`src/rtl/divider_iterative_if.sv`:
```
// Request/result bundle for divider_iterative: request handshake, abort, result handshake.
interface divider_iterative_if #(
  parameter int unsigned WIDTH = 32
);
  logic             in_valid;
  logic             in_ready;
  logic             in_signed;
  logic [WIDTH-1:0] in_dividend;
  logic [WIDTH-1:0] in_divisor;
  logic             abort;
  logic             out_valid;
  logic             out_ready;
  logic [WIDTH-1:0] out_quotient;
  logic [WIDTH-1:0] out_remainder;
  logic             out_dbz;

  modport master (
    output in_valid, in_signed, in_dividend, in_divisor, abort, out_ready,
    input  in_ready, out_valid, out_quotient, out_remainder, out_dbz
  );

  modport slave (
    input  in_valid, in_signed, in_dividend, in_divisor, abort, out_ready,
    output in_ready, out_valid, out_quotient, out_remainder, out_dbz
  );
endinterface

```
`src/rtl/divider_iterative.sv`:
```
// Iterative restoring divider (signed/unsigned), RADIX_BITS quotient bits per cycle.
// Define DIVIDER_EARLY_EXIT_EN to finish at accept when |dividend| < |divisor|.
module divider_iterative #(
  parameter int unsigned WIDTH      = 32,
  parameter int unsigned RADIX_BITS = 1
) (
  input logic                clk,
  input logic                reset,
  divider_iterative_if.slave bus
);
  localparam int unsigned STEPS = WIDTH / RADIX_BITS;
  localparam int unsigned CNT_W = $clog2(STEPS);

  typedef enum logic [1:0] {IDLE, BUSY, DONE} state_t;

  state_t           state;
  logic             ready;
  logic             valid;
  logic [WIDTH-1:0] quotient;
  logic [WIDTH-1:0] remainder;
  logic             dbz;
  logic [CNT_W-1:0] cnt;
  logic [WIDTH-1:0] acc;
  logic [WIDTH-1:0] quo;
  logic [WIDTH-1:0] dvs;
  logic [WIDTH-1:0] dvd_orig;
  logic             q_neg;
  logic             r_neg;
  logic             zero_div;

  logic             dvd_neg_c;
  logic             dvs_neg_c;
  logic [WIDTH-1:0] dvd_mag_c;
  logic [WIDTH-1:0] dvs_mag_c;
  logic [WIDTH-1:0] acc_c;
  logic [WIDTH-1:0] quo_c;
  logic [WIDTH:0]   trial_c;
  logic [WIDTH-1:0] q_res_c;
  logic [WIDTH-1:0] r_res_c;

  // Operand magnitudes and sign flags at the request port
  always_comb begin
    dvd_neg_c = bus.in_signed & bus.in_dividend[WIDTH-1];
    dvs_neg_c = bus.in_signed & bus.in_divisor[WIDTH-1];
    dvd_mag_c = dvd_neg_c ? (~bus.in_dividend + WIDTH'(1)) : bus.in_dividend;
    dvs_mag_c = dvs_neg_c ? (~bus.in_divisor + WIDTH'(1)) : bus.in_divisor;
  end

  // RADIX_BITS restoring steps; acc stays below dvs between steps so WIDTH bits suffice
  always_comb begin
    acc_c   = acc;
    quo_c   = quo;
    trial_c = '0;
    for (int i = 0; i < int'(RADIX_BITS); i++) begin
      trial_c = {acc_c, quo_c[WIDTH-1]} - {1'b0, dvs};
      if (trial_c[WIDTH]) acc_c = {acc_c[WIDTH-2:0], quo_c[WIDTH-1]};
      else                acc_c = trial_c[WIDTH-1:0];
      quo_c = {quo_c[WIDTH-2:0], ~trial_c[WIDTH]};
    end
  end

  // Sign fixup of the final magnitudes; MIN/-1 wraps naturally to MIN with remainder 0
  always_comb begin
    q_res_c = q_neg ? (~quo_c + WIDTH'(1)) : quo_c;
    r_res_c = r_neg ? (~acc_c + WIDTH'(1)) : acc_c;
    if (zero_div) begin
      q_res_c = '1;
      r_res_c = dvd_orig;
    end
  end

  always_ff @(posedge clk or posedge reset) begin
    if (reset) begin
      state     <= IDLE;
      ready     <= 1'b1;
      valid     <= 1'b0;
      quotient  <= '0;
      remainder <= '0;
      dbz       <= 1'b0;
      cnt       <= '0;
      acc       <= '0;
      quo       <= '0;
      dvs       <= '0;
      dvd_orig  <= '0;
      q_neg     <= 1'b0;
      r_neg     <= 1'b0;
      zero_div  <= 1'b0;
    end else if (bus.abort) begin
      state <= IDLE;
      ready <= 1'b1;
      valid <= 1'b0;
      cnt   <= '0;
    end else begin
      case (state)
        IDLE: begin
          if (bus.in_valid) begin
            acc      <= '0;
            quo      <= dvd_mag_c;
            dvs      <= dvs_mag_c;
            dvd_orig <= bus.in_dividend;
            q_neg    <= dvd_neg_c ^ dvs_neg_c;
            r_neg    <= dvd_neg_c;
            zero_div <= (bus.in_divisor == '0);
            cnt      <= '0;
            ready    <= 1'b0;
`ifdef DIVIDER_EARLY_EXIT_EN
            if ((bus.in_divisor != '0) && (dvd_mag_c < dvs_mag_c)) begin
              state     <= DONE;
              valid     <= 1'b1;
              quotient  <= '0;
              remainder <= bus.in_dividend;
              dbz       <= 1'b0;
            end else
`endif
            begin
              state <= BUSY;
            end
          end
        end
        BUSY: begin
          acc <= acc_c;
          quo <= quo_c;
          cnt <= cnt + CNT_W'(1);
          if (cnt == CNT_W'(STEPS - 1)) begin
            state     <= DONE;
            valid     <= 1'b1;
            quotient  <= q_res_c;
            remainder <= r_res_c;
            dbz       <= zero_div;
            cnt       <= '0;
          end
        end
        DONE: begin
          if (bus.out_ready) begin
            state <= IDLE;
            ready <= 1'b1;
            valid <= 1'b0;
          end
        end
        default: begin
          state <= IDLE;
          ready <= 1'b1;
          valid <= 1'b0;
        end
      endcase
    end
  end

  assign bus.in_ready      = ready;
  assign bus.out_valid     = valid;
  assign bus.out_quotient  = quotient;
  assign bus.out_remainder = remainder;
  assign bus.out_dbz       = dbz;
endmodule
```
`src/flat_wrapper.sv`:
```
// flat-port wrapper written by rule: the top's interface ports become plain ports
module divider_iterative_flat 
#(
  parameter int unsigned WIDTH      = 32,
  parameter int unsigned RADIX_BITS = 1
)
  (clk, reset, bus_in_valid, bus_in_signed, bus_in_dividend, bus_in_divisor, bus_abort, bus_out_ready, bus_in_ready, bus_out_valid, bus_out_quotient, bus_out_remainder, bus_out_dbz);
  divider_iterative_if #(.WIDTH(WIDTH)) bus_i ();
  input logic clk;
  input logic reset;
  input wire logic [$bits(bus_i.in_valid)-1:0] bus_in_valid;
  input wire logic [$bits(bus_i.in_signed)-1:0] bus_in_signed;
  input wire logic [$bits(bus_i.in_dividend)-1:0] bus_in_dividend;
  input wire logic [$bits(bus_i.in_divisor)-1:0] bus_in_divisor;
  input wire logic [$bits(bus_i.abort)-1:0] bus_abort;
  input wire logic [$bits(bus_i.out_ready)-1:0] bus_out_ready;
  output wire logic [$bits(bus_i.in_ready)-1:0] bus_in_ready;
  output wire logic [$bits(bus_i.out_valid)-1:0] bus_out_valid;
  output wire logic [$bits(bus_i.out_quotient)-1:0] bus_out_quotient;
  output wire logic [$bits(bus_i.out_remainder)-1:0] bus_out_remainder;
  output wire logic [$bits(bus_i.out_dbz)-1:0] bus_out_dbz;
  assign bus_i.in_valid = bus_in_valid;
  assign bus_i.in_signed = bus_in_signed;
  assign bus_i.in_dividend = bus_in_dividend;
  assign bus_i.in_divisor = bus_in_divisor;
  assign bus_i.abort = bus_abort;
  assign bus_i.out_ready = bus_out_ready;
  assign bus_in_ready = bus_i.in_ready;
  assign bus_out_valid = bus_i.out_valid;
  assign bus_out_quotient = bus_i.out_quotient;
  assign bus_out_remainder = bus_i.out_remainder;
  assign bus_out_dbz = bus_i.out_dbz;
  divider_iterative #(.WIDTH(WIDTH), .RADIX_BITS(RADIX_BITS)) u_core (.clk(clk), .reset(reset), .bus(bus_i));
endmodule
```
`config.mk`:
```
export PLATFORM = ihp-sg13g2
export DESIGN_NAME = divider_iterative_flat
export DESIGN_NICKNAME = d
export VERILOG_FILES = /design/src/rtl/divider_iterative_if.sv /design/src/rtl/divider_iterative.sv /design/src/flat_wrapper.sv
export SDC_FILE = /design/constraint.sdc
export NUM_CORES = 1
export LEC_CHECK = 0
export BUFFER_PORTS_ARGS = -buffer_cell sg13g2_buf_2
export CAP_MARGIN = 25
export CORE_MARGIN = 35
export CORE_UTILIZATION = 66
export CTS_CLUSTER_DIAMETER = 40
export DETAILED_ROUTE_END_ITERATION = 12
export PLACE_DENSITY = 0.95
export SYNTH_ARGS = -nofsm -noshare
export SYNTH_HDL_FRONTEND = slang
export SYNTH_SLANG_ARGS = --single-unit
```
`constraint.sdc`:
```
create_clock -name clk -period 7.7 [get_ports clk]
set_input_delay 0.77 -clock clk [delete_from_list [all_inputs] [get_ports clk]]
set_output_delay 0.77 -clock clk [all_outputs]
set_load 0.005 [all_outputs]
```
==> results.sh, run 1 <==
export IMPL_fin_crit_ps=4310
export IMPL_r2r_end="u_core.bus.out_remainder[31]"
export IMPL_cts_setup_buffers=0
export IMPL_max_fanout_violation_count=0
export IMPL_synth_cell_area_um2=26320
export IMPL_timing_final_crit_share_pct=55.97
export IMPL_cp_cell_sequence="buf_1 > nand2b_1 > a221oi_1 > nor4_2 > nor2_1 > a21oi_1 > buf_1 > nor3_1 > a22oi_1 > nor4_1 > nand4_1 > or3_1 > o21ai_1 > xnor2_1 > o21ai_1"
export IMPL_critical_path_startpoint="u_core.acc[13]"
export IMPL_cpMaxStageDelayCell="sg13g2_nand4_1"
export IMPL_hold_viol_final=0
export IMPL_slew_viol_final=0
export IMPL_hold_path_end="u_core.bus.out_remainder[6]"
export IMPL_numCtsBuffers=48
export IMPL_die_width_um=269.7
export IMPL_gp_congestion=0.5612
export IMPL_final_nets=2058
export IMPL_drt_pass1_iter_count=5
export IMPL_power_leakage_nw=885.1
export IMPL_clock_tree_root_cell="sg13g2_buf_8"
export IMPL_grt_start_max_net_pins=9
export IMPL_insertion_delay_ps=310
export IMPL_setup_worst_path_end_class="flop"
export IMPL_starting_density_pct=67.23
export IMPL_globalRouteOverflowTotal=0
export IMPL_core_area_um2=39150
export IMPL_synth_flop_cell="sg13g2_dfrbpq_1"
export IMPL_synth_common_cells="sg13g2_o21ai_1, sg13g2_nand2_1, sg13g2_dfrbpq_1, sg13g2_buf_1, sg13g2_nor2_1"
export IMPL_grt_antenna_before_repair=0
export IMPL_post_dp_hpwl_mm=46.01
export IMPL_count_of_mapped_cells_out_of_synthesis=1896
export IMPL_fmax_ghz=0.2320
export IMPL_die_area_um2=72740
export IMPL_placement_io_buffers=136
export IMPL_cts_htree_levels=3
export IMPL_worst_hold_startpoint="u_core.bus.out_remainder[6]"
export IMPL_net_count_after_synthesis=1966
export IMPL_syn_avg_cell_area_um2=13.88
export IMPL_worst_setup_path_type="flop to flop"
export IMPL_max_cap_violations=0
export IMPL_layoutNonFillerInstCount=2015
export IMPL_most_repeated_cell_in_the_gate_level_netlist_after_synthesis="sg13g2_o21ai_1"
export IMPL_worst_r2r_startpoint="u_core.acc[13]"
export IMPL_core_rowCount=52
export IMPL_cts_repair_resized=0
export IMPL_yosysTopAreaCell="sg13g2_dfrbpq_1"
export IMPL_first_iter_violations=1556
export IMPL_dp_cells=1938
export IMPL_peak_supply_drop_mv=4.327
export IMPL_design_area_um2=28990
export IMPL_tritoncts="built"
export IMPL_finalClockSkew_ps=14.88
export IMPL_worstPathBufferInverterCount=2
export IMPL_antennaDiodeCount=0
export IMPL_slew_headroom_pct=75.04
export IMPL_timing_reg2reg_worst_path_depth=15
export IMPL_worst_ep_required_time_ps=7870
export IMPL_ys_top_cells_by_area="sg13g2_dfrbpq_1, sg13g2_o21ai_1, sg13g2_nand2_1"
export IMPL_cts_hold_buffers_added=0
export IMPL_layout_drive_gt1_share_pct=11.56
export IMPL_reg_clk_slew_reported_paths_ps=30
export IMPL_worst_min_path_class="flop to flop"
export IMPL_first_global_vias=13946
export IMPL_synthDistinctLibCells=39
export IMPL_wl_per_cell_um=33.70
export IMPL_flow_area_growth_from_synthesis_pct=10.11
export IMPL_totalNegativeSetupSlack_ps=0
export IMPL_synthesis_yosys_warnings=1
export IMPL_setup_violations=0
export IMPL_worst_setup_path_start_kind="flop"
export IMPL_worst_path_dominant_cell_family="simple AND/OR/NAND/NOR gates"
export IMPL_run_status="complete, no violations"
export IMPL_critPathArrivalTime_ps=4480
export IMPL_r2r_setup_slack_ps=3390
export IMPL_global_route_wire_length_before_repair_mm=102.3
export IMPL_grt_util_all_layers_pct=11.88
export IMPL_ff_latch_count_synth=205
export IMPL_ioPinCount=137
export IMPL_yosysSeqAreaShare_pct=38.15
export IMPL_rsz_0062_raised_after_global_routing="false"
export IMPL_route_detailed_vias_per_inst=7.355
export IMPL_antenna_left=0
export IMPL_sink_count_of_the_clock_tree=205
export IMPL_clockBufferDepth=3
export IMPL_cp_slowest_stage_delay_ps=680
export IMPL_well_tap_count=0
export IMPL_max_slew_worst_pin_slew_ps=625.9
export IMPL_chipHeight_um=269.7
export IMPL_post_dp_cell_area_um2=26500
export IMPL_min_delay_path_depth=2
export IMPL_totalWireLength_mm=67.91
export IMPL_power_density_nw_per_um2=122.1
export IMPL_drc_errors=0
export IMPL_route_vias_total=14820
export IMPL_synth_top_area_share_pct=38.15
export IMPL_critical_path_fanouts_max=8
## where the power goes
part           switching [W]  internal, W
Combinational       0.000303     0.000181
Clock               0.000427     0.000981
Sequential         0.0000956      0.00155
## area by class of cell
cell class                      instances  area [um^2]
Sequential cell                       205        10040
Clock inverter                         17        128.8
Clock buffer                           60         2351
Fill cell                            1512        10170
Multi-Input combinational cell       1335        13540
Inverter                              122        671.3
Timing Repair Buffer                  276         2250
## stage by stage
| step | setup slack, ps | hold WS, ps | power (W) | utilization [%] |
|---|---|---|---|---|
| 6_report | 3390 | 284.2 | 0.003540 | 74.03 |
| 5_1_grt | 3236 | 299.0 | 0.003624 | 74.03 |
| 4_1_cts | 3606 | 283.8 | 0.003512 | 74.03 |
| 3_5_place_dp | 3899 | 276.6 | 0.002089 | 67.69 |
| 3_3_place_gp | 4141 | 273.4 | 0.002059 | 67.69 |
| 2_1_floorplan | 3248 | 261.6 | 0.002025 | - |
## cell usage in the layout (no fill, tap or decap), types with 38 or more instances in the layout
cell type	synthesis	final
sg13g2_nor3_1	38	38
sg13g2_mux2_1	40	40
sg13g2_xnor2_1	105	105
sg13g2_buf_1	170	140
sg13g2_o21ai_1	253	253
sg13g2_buf_2	34	136
sg13g2_buf_16	0	43
sg13g2_a22oi_1	47	47
sg13g2_nand3_1	58	58
sg13g2_xor2_1	71	71
sg13g2_nand2b_1	43	43
sg13g2_nand2_1	238	238
sg13g2_inv_1	120	127
sg13g2_nor2_1	122	122
sg13g2_a21oi_1	85	85
sg13g2_dfrbpq_1	205	205
## worst max path at each step
stage,slack [ps],endpoint,depth (start not counted)
2_1_floorplan,3250,u_core.acc[0],1
3_3_place_gp,4140,u_core.bus.out_remainder[28],15
3_5_place_dp,3900,u_core.bus.out_remainder[28],15
4_1_cts,3610,u_core.bus.out_remainder[31],15
5_1_grt,3240,u_core.bus.out_remainder[31],15
6_report,3390,u_core.bus.out_remainder[31],15
## flip-flops by register name, indices dropped and copies added, names as in the netlist
register	cells
u_core.q_neg	1
u_core.acc	32
u_core.bus.out_dbz	1
u_core.state	2
u_core.cnt	5
u_core.bus.out_valid	1
u_core.quo	32
u_core.dvs	32
u_core.zero_div	1
u_core.bus.in_ready	1
u_core.r_neg	1
u_core.bus.out_remainder	32
u_core.dvd_orig	32
u_core.bus.out_quotient	32
## worst register-to-register path, stage by stage (launching register included)
cell	delay [ps]
sg13g2_dfrbpq_1	230
sg13g2_buf_1	170
sg13g2_nand2b_1	120
sg13g2_a221oi_1	350
sg13g2_nor4_2	120
sg13g2_nor2_1	140
sg13g2_a21oi_1	190
sg13g2_buf_1	190
sg13g2_nor3_1	380
sg13g2_a22oi_1	260
sg13g2_nor4_1	530
sg13g2_nand4_1	680
sg13g2_or3_1	370
sg13g2_o21ai_1	160
sg13g2_xnor2_1	130
sg13g2_o21ai_1	130
## logic make-up after synthesis
| group | share of synthesized area (%) |
|---|---|
| mux | 2.757 |
| compound gates | 16.34 |
| xor+xnor | 9.706 |
| simple gates | 22.63 |
| flops | 38.15 |
| buf+inv | 10.41 |
## per-layer routing
metal | GRT usage, % | part of all wire [%] | wire length [um] | up-vias
Metal4 | 2.695 | 15 | 9900 | 34
Metal2 | 30.74 | 47 | 31840 | 6821
Metal5 | 0 | 0.18 | 121 | -
Metal3 | 15.89 | 38 | 26050 | 1304
Metal1 | - | - | - | 6661
Power figures use the tool's default switching activity.
==> inputs of run 2 (changes only) <==
--- a/config.mk
+++ b/config.mk
@@ -8,10 +8,10 @@
 export BUFFER_PORTS_ARGS = -buffer_cell sg13g2_buf_2
 export CAP_MARGIN = 25
 export CORE_MARGIN = 35
-export CORE_UTILIZATION = 66
+export CORE_UTILIZATION = 61
 export CTS_CLUSTER_DIAMETER = 40
 export DETAILED_ROUTE_END_ITERATION = 12
-export PLACE_DENSITY = 0.95
+export PLACE_DENSITY = 0.92
 export SYNTH_ARGS = -nofsm -noshare
 export SYNTH_HDL_FRONTEND = slang
 export SYNTH_SLANG_ARGS = --single-unit
==> constraint.sdc (replaced) <==
create_clock -name clk -period 4.2 [get_ports clk]
set_input_delay 0.42 -clock clk [delete_from_list [all_inputs] [get_ports clk]]
set_output_delay 0.42 -clock clk [all_outputs]
set_load 0.005 [all_outputs]
==> run 2 against run 1 <==
Against the previous run: maximum frequency up 11%; non-clock buffer count grew 2; clock skew decreased by 3.8 ps; power is 84% higher; via count shrank 3.2%; flip-flop and latch count is the same; sequential power up 83%; routed wire length decreased by 6.4%; final cell count rose by 0.15%; critical path type unchanged; first-iteration DRC count is 9.3% lower; combinational power up 76%; critical path depth up 1.
==> results.sh, run 2 (synthesized netlist as in run 1, its figures left out) <==
export IMPL_worst_setup_path_type="flop to flop"
export IMPL_core_rowCount=54
export IMPL_clockBufferDepth=3
export IMPL_fmax_ghz=0.2575
export IMPL_intPower_w=0.005044
export IMPL_hold_viol_final=0
export IMPL_clock_tree_root_cell="sg13g2_buf_8"
export IMPL_power_density_nw_per_um2=223.8
export IMPL_cts_repair_resized=0
export IMPL_grt_util_all_layers_pct=10.55
export IMPL_global_route_wire_length_before_repair_mm=96.93
export IMPL_final_nets=2061
export IMPL_worst_setup_path_start_kind="flop"
export IMPL_worst_ep_required_time_ps=4370
export IMPL_critical_path_fanouts_max=8
export IMPL_tritoncts="built"
export IMPL_cts_htree_levels=3
export IMPL_first_global_vias=13597
export IMPL_max_cap_violations=0
export IMPL_core_area_um2=42330
export IMPL_post_dp_cell_area_um2=26520
export IMPL_reg_clk_slew_reported_paths_ps=20
export IMPL_first_iter_violations=1411
export IMPL_chipHeight_um=277.7
export IMPL_seq_power_share_pct=46.3
export IMPL_well_tap_count=0
export IMPL_fin_crit_ps=3884
export IMPL_globalRouteOverflowTotal=0
export IMPL_switching_power_w=0.001463
export IMPL_max_fanout_violation_count=0
export IMPL_pwr_share_clk_pct=40.6
export IMPL_totalNegativeSetupSlack_ps=0
export IMPL_route_detailed_vias_per_inst=7.111
export IMPL_finalClockSkew_ps=11.10
export IMPL_cts_setup_buffers=0
export IMPL_totalPowerFinal_w=0.006508
export IMPL_layout_commonest_cell="sg13g2_o21ai_1"
export IMPL_cpMaxStageDelayCell="sg13g2_nor4_1"
export IMPL_peak_supply_drop_mv=4.377
export IMPL_post_dp_hpwl_mm=46.45
export IMPL_rsz_0062_raised_after_global_routing="false"
export IMPL_die_area_um2=77130
export IMPL_die_width_um=277.7
export IMPL_power_leakage_nw=1053
export IMPL_design_area_um2=29080
export IMPL_antennaDiodeCount=0
export IMPL_layoutNonFillerInstCount=2018
export IMPL_layout_drive_gt1_share_pct=11.60
export IMPL_numCtsBuffers=49
export IMPL_sink_count_of_the_clock_tree=205
export IMPL_starting_density_pct=62.19
export IMPL_cts_hold_buffers_added=0
export IMPL_timing_final_crit_share_pct=92.48
export IMPL_dp_cells=1940
export IMPL_power_frac_comb_pct=13.1
export IMPL_grt_antenna_before_repair=0
export IMPL_placement_io_buffers=136
export IMPL_slew_headroom_pct=74.05
export IMPL_route_vias_total=14350
export IMPL_grt_start_max_net_pins=9
export IMPL_gp_congestion=0.5449
export IMPL_insertion_delay_ps=310
export IMPL_setup_violations=0
export IMPL_slew_viol_final=0
export IMPL_drc_errors=0
export IMPL_drt_pass1_iter_count=7
export IMPL_totalWireLength_mm=63.55
export IMPL_critPathArrivalTime_ps=4050
export IMPL_ioPinCount=137
export IMPL_flow_area_growth_from_synthesis_pct=10.48
export IMPL_timing_hold_ws_ps=280.2
export IMPL_cp_cell_sequence="buf_1 > nand2b_1 > o21ai_1 > inv_1 > nand2_1 > nand3_1 > and4_2 > nor3_1 > a22oi_1 > nor4_1 > nand4_1 > buf_1 > or3_1 > o21ai_1 > xnor2_1 > o21ai_1"
export IMPL_wl_per_cell_um=31.49
export IMPL_path_common_cell="sg13g2_o21ai_1"
export IMPL_power_share_switching_pct=22.48
export IMPL_max_slew_worst_pin_slew_ps=650.8
export IMPL_antenna_left=0
export IMPL_cp_slowest_stage_delay_ps=590
export IMPL_mostFrequentLayoutCells="sg13g2_o21ai_1, sg13g2_nand2_1, sg13g2_dfrbpq_1"
export IMPL_worst_min_path_class="flop to flop"
export IMPL_run_status="complete, no violations"
export IMPL_setup_worst_path_end_class="flop"
[run 2: worst max-delay path, delay by kind of cell (launching register included)]
| kind | cells | cell delay (ps) |
|---|---|---|
| simple gates | 8 | 2120 |
| xor+xnor | 1 | 110 |
| compound gates | 4 | 820 |
| flops | 1 | 220 |
| buf+inv | 3 | 490 |
[run 2: routing by layer]
| layer | vias up | wire length [um] | track usage (%) |
|---|---|---|---|
| Metal1 | 6670 | - | - |
| Metal2 | 6593 | 30910 | 27.31 |
| Metal3 | 1059 | 25170 | 14.94 |
| Metal4 | 28 | 7326 | 1.379 |
| Metal5 | - | 133 | 0 |
[run 2: area by class of cell]
cell class,count,area (um^2)
clock buffer,62,2442
inverter,122,671.3
timing repair buffer,278,2264
clock inverter,16,121.6
fill,1888,13240
multi-input combinational,1335,13540
sequential,205,10040
[run 2: worst paths after layout]
check                                    from                      endpoint  slack [ps]  cells after the start
min                        u_core.bus.out_dbz            u_core.bus.out_dbz         280                      2
min reg2reg                u_core.bus.out_dbz            u_core.bus.out_dbz         280                      2
min in group asynchronous               reset                 u_core.cnt[2]         480                      2
max reg2reg                     u_core.acc[9]  u_core.bus.out_remainder[30]         320                     16
max in group asynchronous               reset   u_core.bus.out_remainder[4]        2580                      7
max                             u_core.acc[9]  u_core.bus.out_remainder[30]         320                     16
[run 2: power groups by stage]
stage | Combinational (W) | Sequential, W | Clock, W
3_3_place_gp | 0.000765 | 0.00301 | 0
3_5_place_dp | 0.000802 | 0.00302 | 0
2_1_floorplan | 0.000783 | 0.00293 | 0
6_report | 0.000852 | 0.00302 | 0.00264
4_1_cts | 0.000832 | 0.00301 | 0.00263
5_1_grt | 0.000929 | 0.00303 | 0.00271
[run 2: stage by stage]
step	worst slack, ps	utilization, %
floorplan	98.14	-
global placement	894.4	62.65
detailed placement	555.3	62.65
CTS	469.9	68.71
global route	32.66	68.71
finish	315.9	68.71
==> inputs of run 3 (changes only) <==
==> constraint.sdc (replaced) <==
create_clock -name clk -period 4.2 [get_ports clk]
set_input_delay 0.84 -clock clk [delete_from_list [all_inputs] [get_ports clk]]
set_output_delay 0.84 -clock clk [all_outputs]
set_load 0.005 [all_outputs]
==> run 3 against run 2 <==
Against the previous run: maximum frequency rose by 2.1%; die area is the same; non-clock buffer count increased by 2; hold slack better by 5.4 ps; worst setup slack improved by 81 ps; largest power group unchanged; critical path type unchanged; sequential power about the same; largest cell class unchanged; register-to-register slack improved by 80 ps; flip-flop and latch count unchanged; clock-buffer cell count down 3.
==> results.sh, run 3 (synthesized netlist as in run 1, its figures left out) <==
export IMPL_totalNegativeSetupSlack_ps=0
export IMPL_setup_worst_path_end_class="flop"
export IMPL_max_fanout_violation_count=0
export IMPL_max_cap_violations=0
export IMPL_antenna_left=0
export IMPL_slew_viol_final=0
export IMPL_reg_clk_slew_reported_paths_ps=30
export IMPL_first_global_vias=14042
export IMPL_grt_start_max_net_pins=9
export IMPL_core_area_um2=42330
export IMPL_first_iter_violations=1417
export IMPL_drt_pass1_iter_count=5
export IMPL_sink_count_of_the_clock_tree=205
export IMPL_max_slew_worst_pin_slew_ps=463.2
export IMPL_critical_path_startpoint="u_core.acc[27]"
export IMPL_cts_htree_levels=3
export IMPL_worst_setup_path_start_kind="flop"
export IMPL_r2r_end="u_core.bus.out_remainder[23]"
export IMPL_insertion_delay_ps=310
export IMPL_placement_io_buffers=136
export IMPL_globalRouteOverflowTotal=0
export IMPL_totalWireLength_mm=67.36
export IMPL_r2r_setup_slack_ps=400
export IMPL_fmax_ghz=0.2629
export IMPL_critical_path_fanouts_max=8
export IMPL_min_delay_path_depth=2
export IMPL_fin_crit_ps=3803
export IMPL_peak_supply_drop_mv=3.516
export IMPL_final_core_utilization_pct=68.41
export IMPL_rsz_0062_raised_after_global_routing="false"
export IMPL_post_route_worst_setup_slack_ps=396.5
export IMPL_dp_worst_setup_slack_ps=738.5
export IMPL_core_rowCount=54
export IMPL_cts_repair_resized=0
export IMPL_layout_commonest_cell="sg13g2_o21ai_1"
export IMPL_starting_density_pct=62.19
export IMPL_worst_ep_required_time_ps=4380
export IMPL_well_tap_count=0
export IMPL_worst_setup_path_type="flop to flop"
export IMPL_slew_headroom_pct=81.53
export IMPL_grt_util_all_layers_pct=11.21
export IMPL_global_route_wire_length_before_repair_mm=102.7
export IMPL_run_status="complete, no violations"
export IMPL_timing_final_crit_share_pct=90.56
export IMPL_wl_per_cell_um=33.41
export IMPL_drc_errors=0
export IMPL_post_dp_hpwl_mm=47.42
export IMPL_power_leakage_nw=1073
export IMPL_route_vias_total=14882
export IMPL_final_nets=2058
export IMPL_ioPinCount=137
export IMPL_chipHeight_um=277.7
export IMPL_power_density_nw_per_um2=221.9
export IMPL_mostFrequentLayoutCells="sg13g2_o21ai_1, sg13g2_nand2_1, sg13g2_dfrbpq_1"
export IMPL_flow_area_growth_from_synthesis_pct=9.995
export IMPL_worst_r2r_startpoint="u_core.acc[27]"
export IMPL_hold_path_end="u_core.bus.out_dbz"
export IMPL_route_detailed_vias_per_inst=7.382
export IMPL_worst_hold_startpoint="u_core.bus.out_dbz"
export IMPL_grt_antenna_before_repair=0
export IMPL_clock_tree_root_cell="sg13g2_buf_8"
export IMPL_timing_reg2reg_worst_path_depth=17
export IMPL_numCtsBuffers=44
export IMPL_critPathArrivalTime_ps=3980
export IMPL_tritoncts="built"
export IMPL_setup_violations=0
export IMPL_antennaDiodeCount=0
export IMPL_die_area_um2=77130
export IMPL_cts_hold_buffers_added=0
export IMPL_totalPowerFinal_w=0.006424
export IMPL_hold_viol_final=0
export IMPL_worst_min_path_class="flop to flop"
export IMPL_timing_hold_ws_ps=285.6
export IMPL_clockBufferDepth=3
export IMPL_die_width_um=277.7
export IMPL_layout_drive_gt1_share_pct=11.61
export IMPL_finalClockSkew_ps=10.85
export IMPL_gp_congestion=0.5371
export IMPL_cts_setup_buffers=0
[run 3: cell types whose count changed in the layout (fill, tap and decap cells not counted)]
cell	delta
sg13g2_buf_16	-3
sg13g2_inv_4	-2
sg13g2_buf_1	+2
sg13g2_inv_1	-4
sg13g2_inv_2	+5
[run 3: layer usage]
metal | track usage (%) | wire length, um
Metal5 | 0.04008 | 117
Metal4 | 1.462 | 8216
Metal3 | 15.49 | 26570
Metal2 | 29.42 | 32450
[run 3: area by class of cell]
class / count / area (um^2)
clock buffer: 59 / 2306
clock inverter: 15 / 112.5
fill: 1821 / 13370
inverter: 122 / 673.1
multi-input combinational: 1335 / 13540
sequential: 205 / 10040
timing repair buffer: 280 / 2279
[run 3: power breakdown]
part           switching (W)  internal, W
clock network       0.000761      0.00176
registers           0.000173      0.00285
logic               0.000549     0.000333
[run 3: worst max path at each step]
| stage | cells past startpoint | endpoint | slack, ps |
|---|---|---|---|
| 6_report | 17 | u_core.bus.out_remainder[23] | 400 |
| 5_1_grt | 18 | u_core.bus.out_remainder[23] | 180 |
| 4_1_cts | 18 | u_core.bus.out_remainder[23] | 570 |
| 3_5_place_dp | 14 | u_core.quo[31] | 740 |
| 3_3_place_gp | 14 | u_core.quo[31] | 830 |
| 2_1_floorplan | 18 | u_core.quo[30] | 1190 |
[run 3: critical path, stage by stage (launching register included)]
cell and delay (ps):
sg13g2_dfrbpq_1 280, sg13g2_nand2b_1 180, sg13g2_a221oi_1 180, sg13g2_a21o_1 170
sg13g2_a22oi_1 100, sg13g2_nand2_1 140, sg13g2_mux2_1 230, sg13g2_buf_1 170
sg13g2_nor3_1 360, sg13g2_buf_1 260, sg13g2_nand2_1 130, sg13g2_a221oi_1 330
sg13g2_nand4_1 330, sg13g2_buf_1 220, sg13g2_nor2_1 170, sg13g2_a21oi_1 160
sg13g2_mux2_1 170, sg13g2_a22oi_1 80
[run 3: metrics by stage]
| step | area (um^2) | instances |
|---|---|---|
| floorplan | 26330 | 1896 |
| global placement | 26540 | 1942 |
| detailed placement | 26540 | 1942 |
| CTS | 28950 | 2016 |
| global route | 28950 | 2016 |
| finish | 28950 | 2016 |
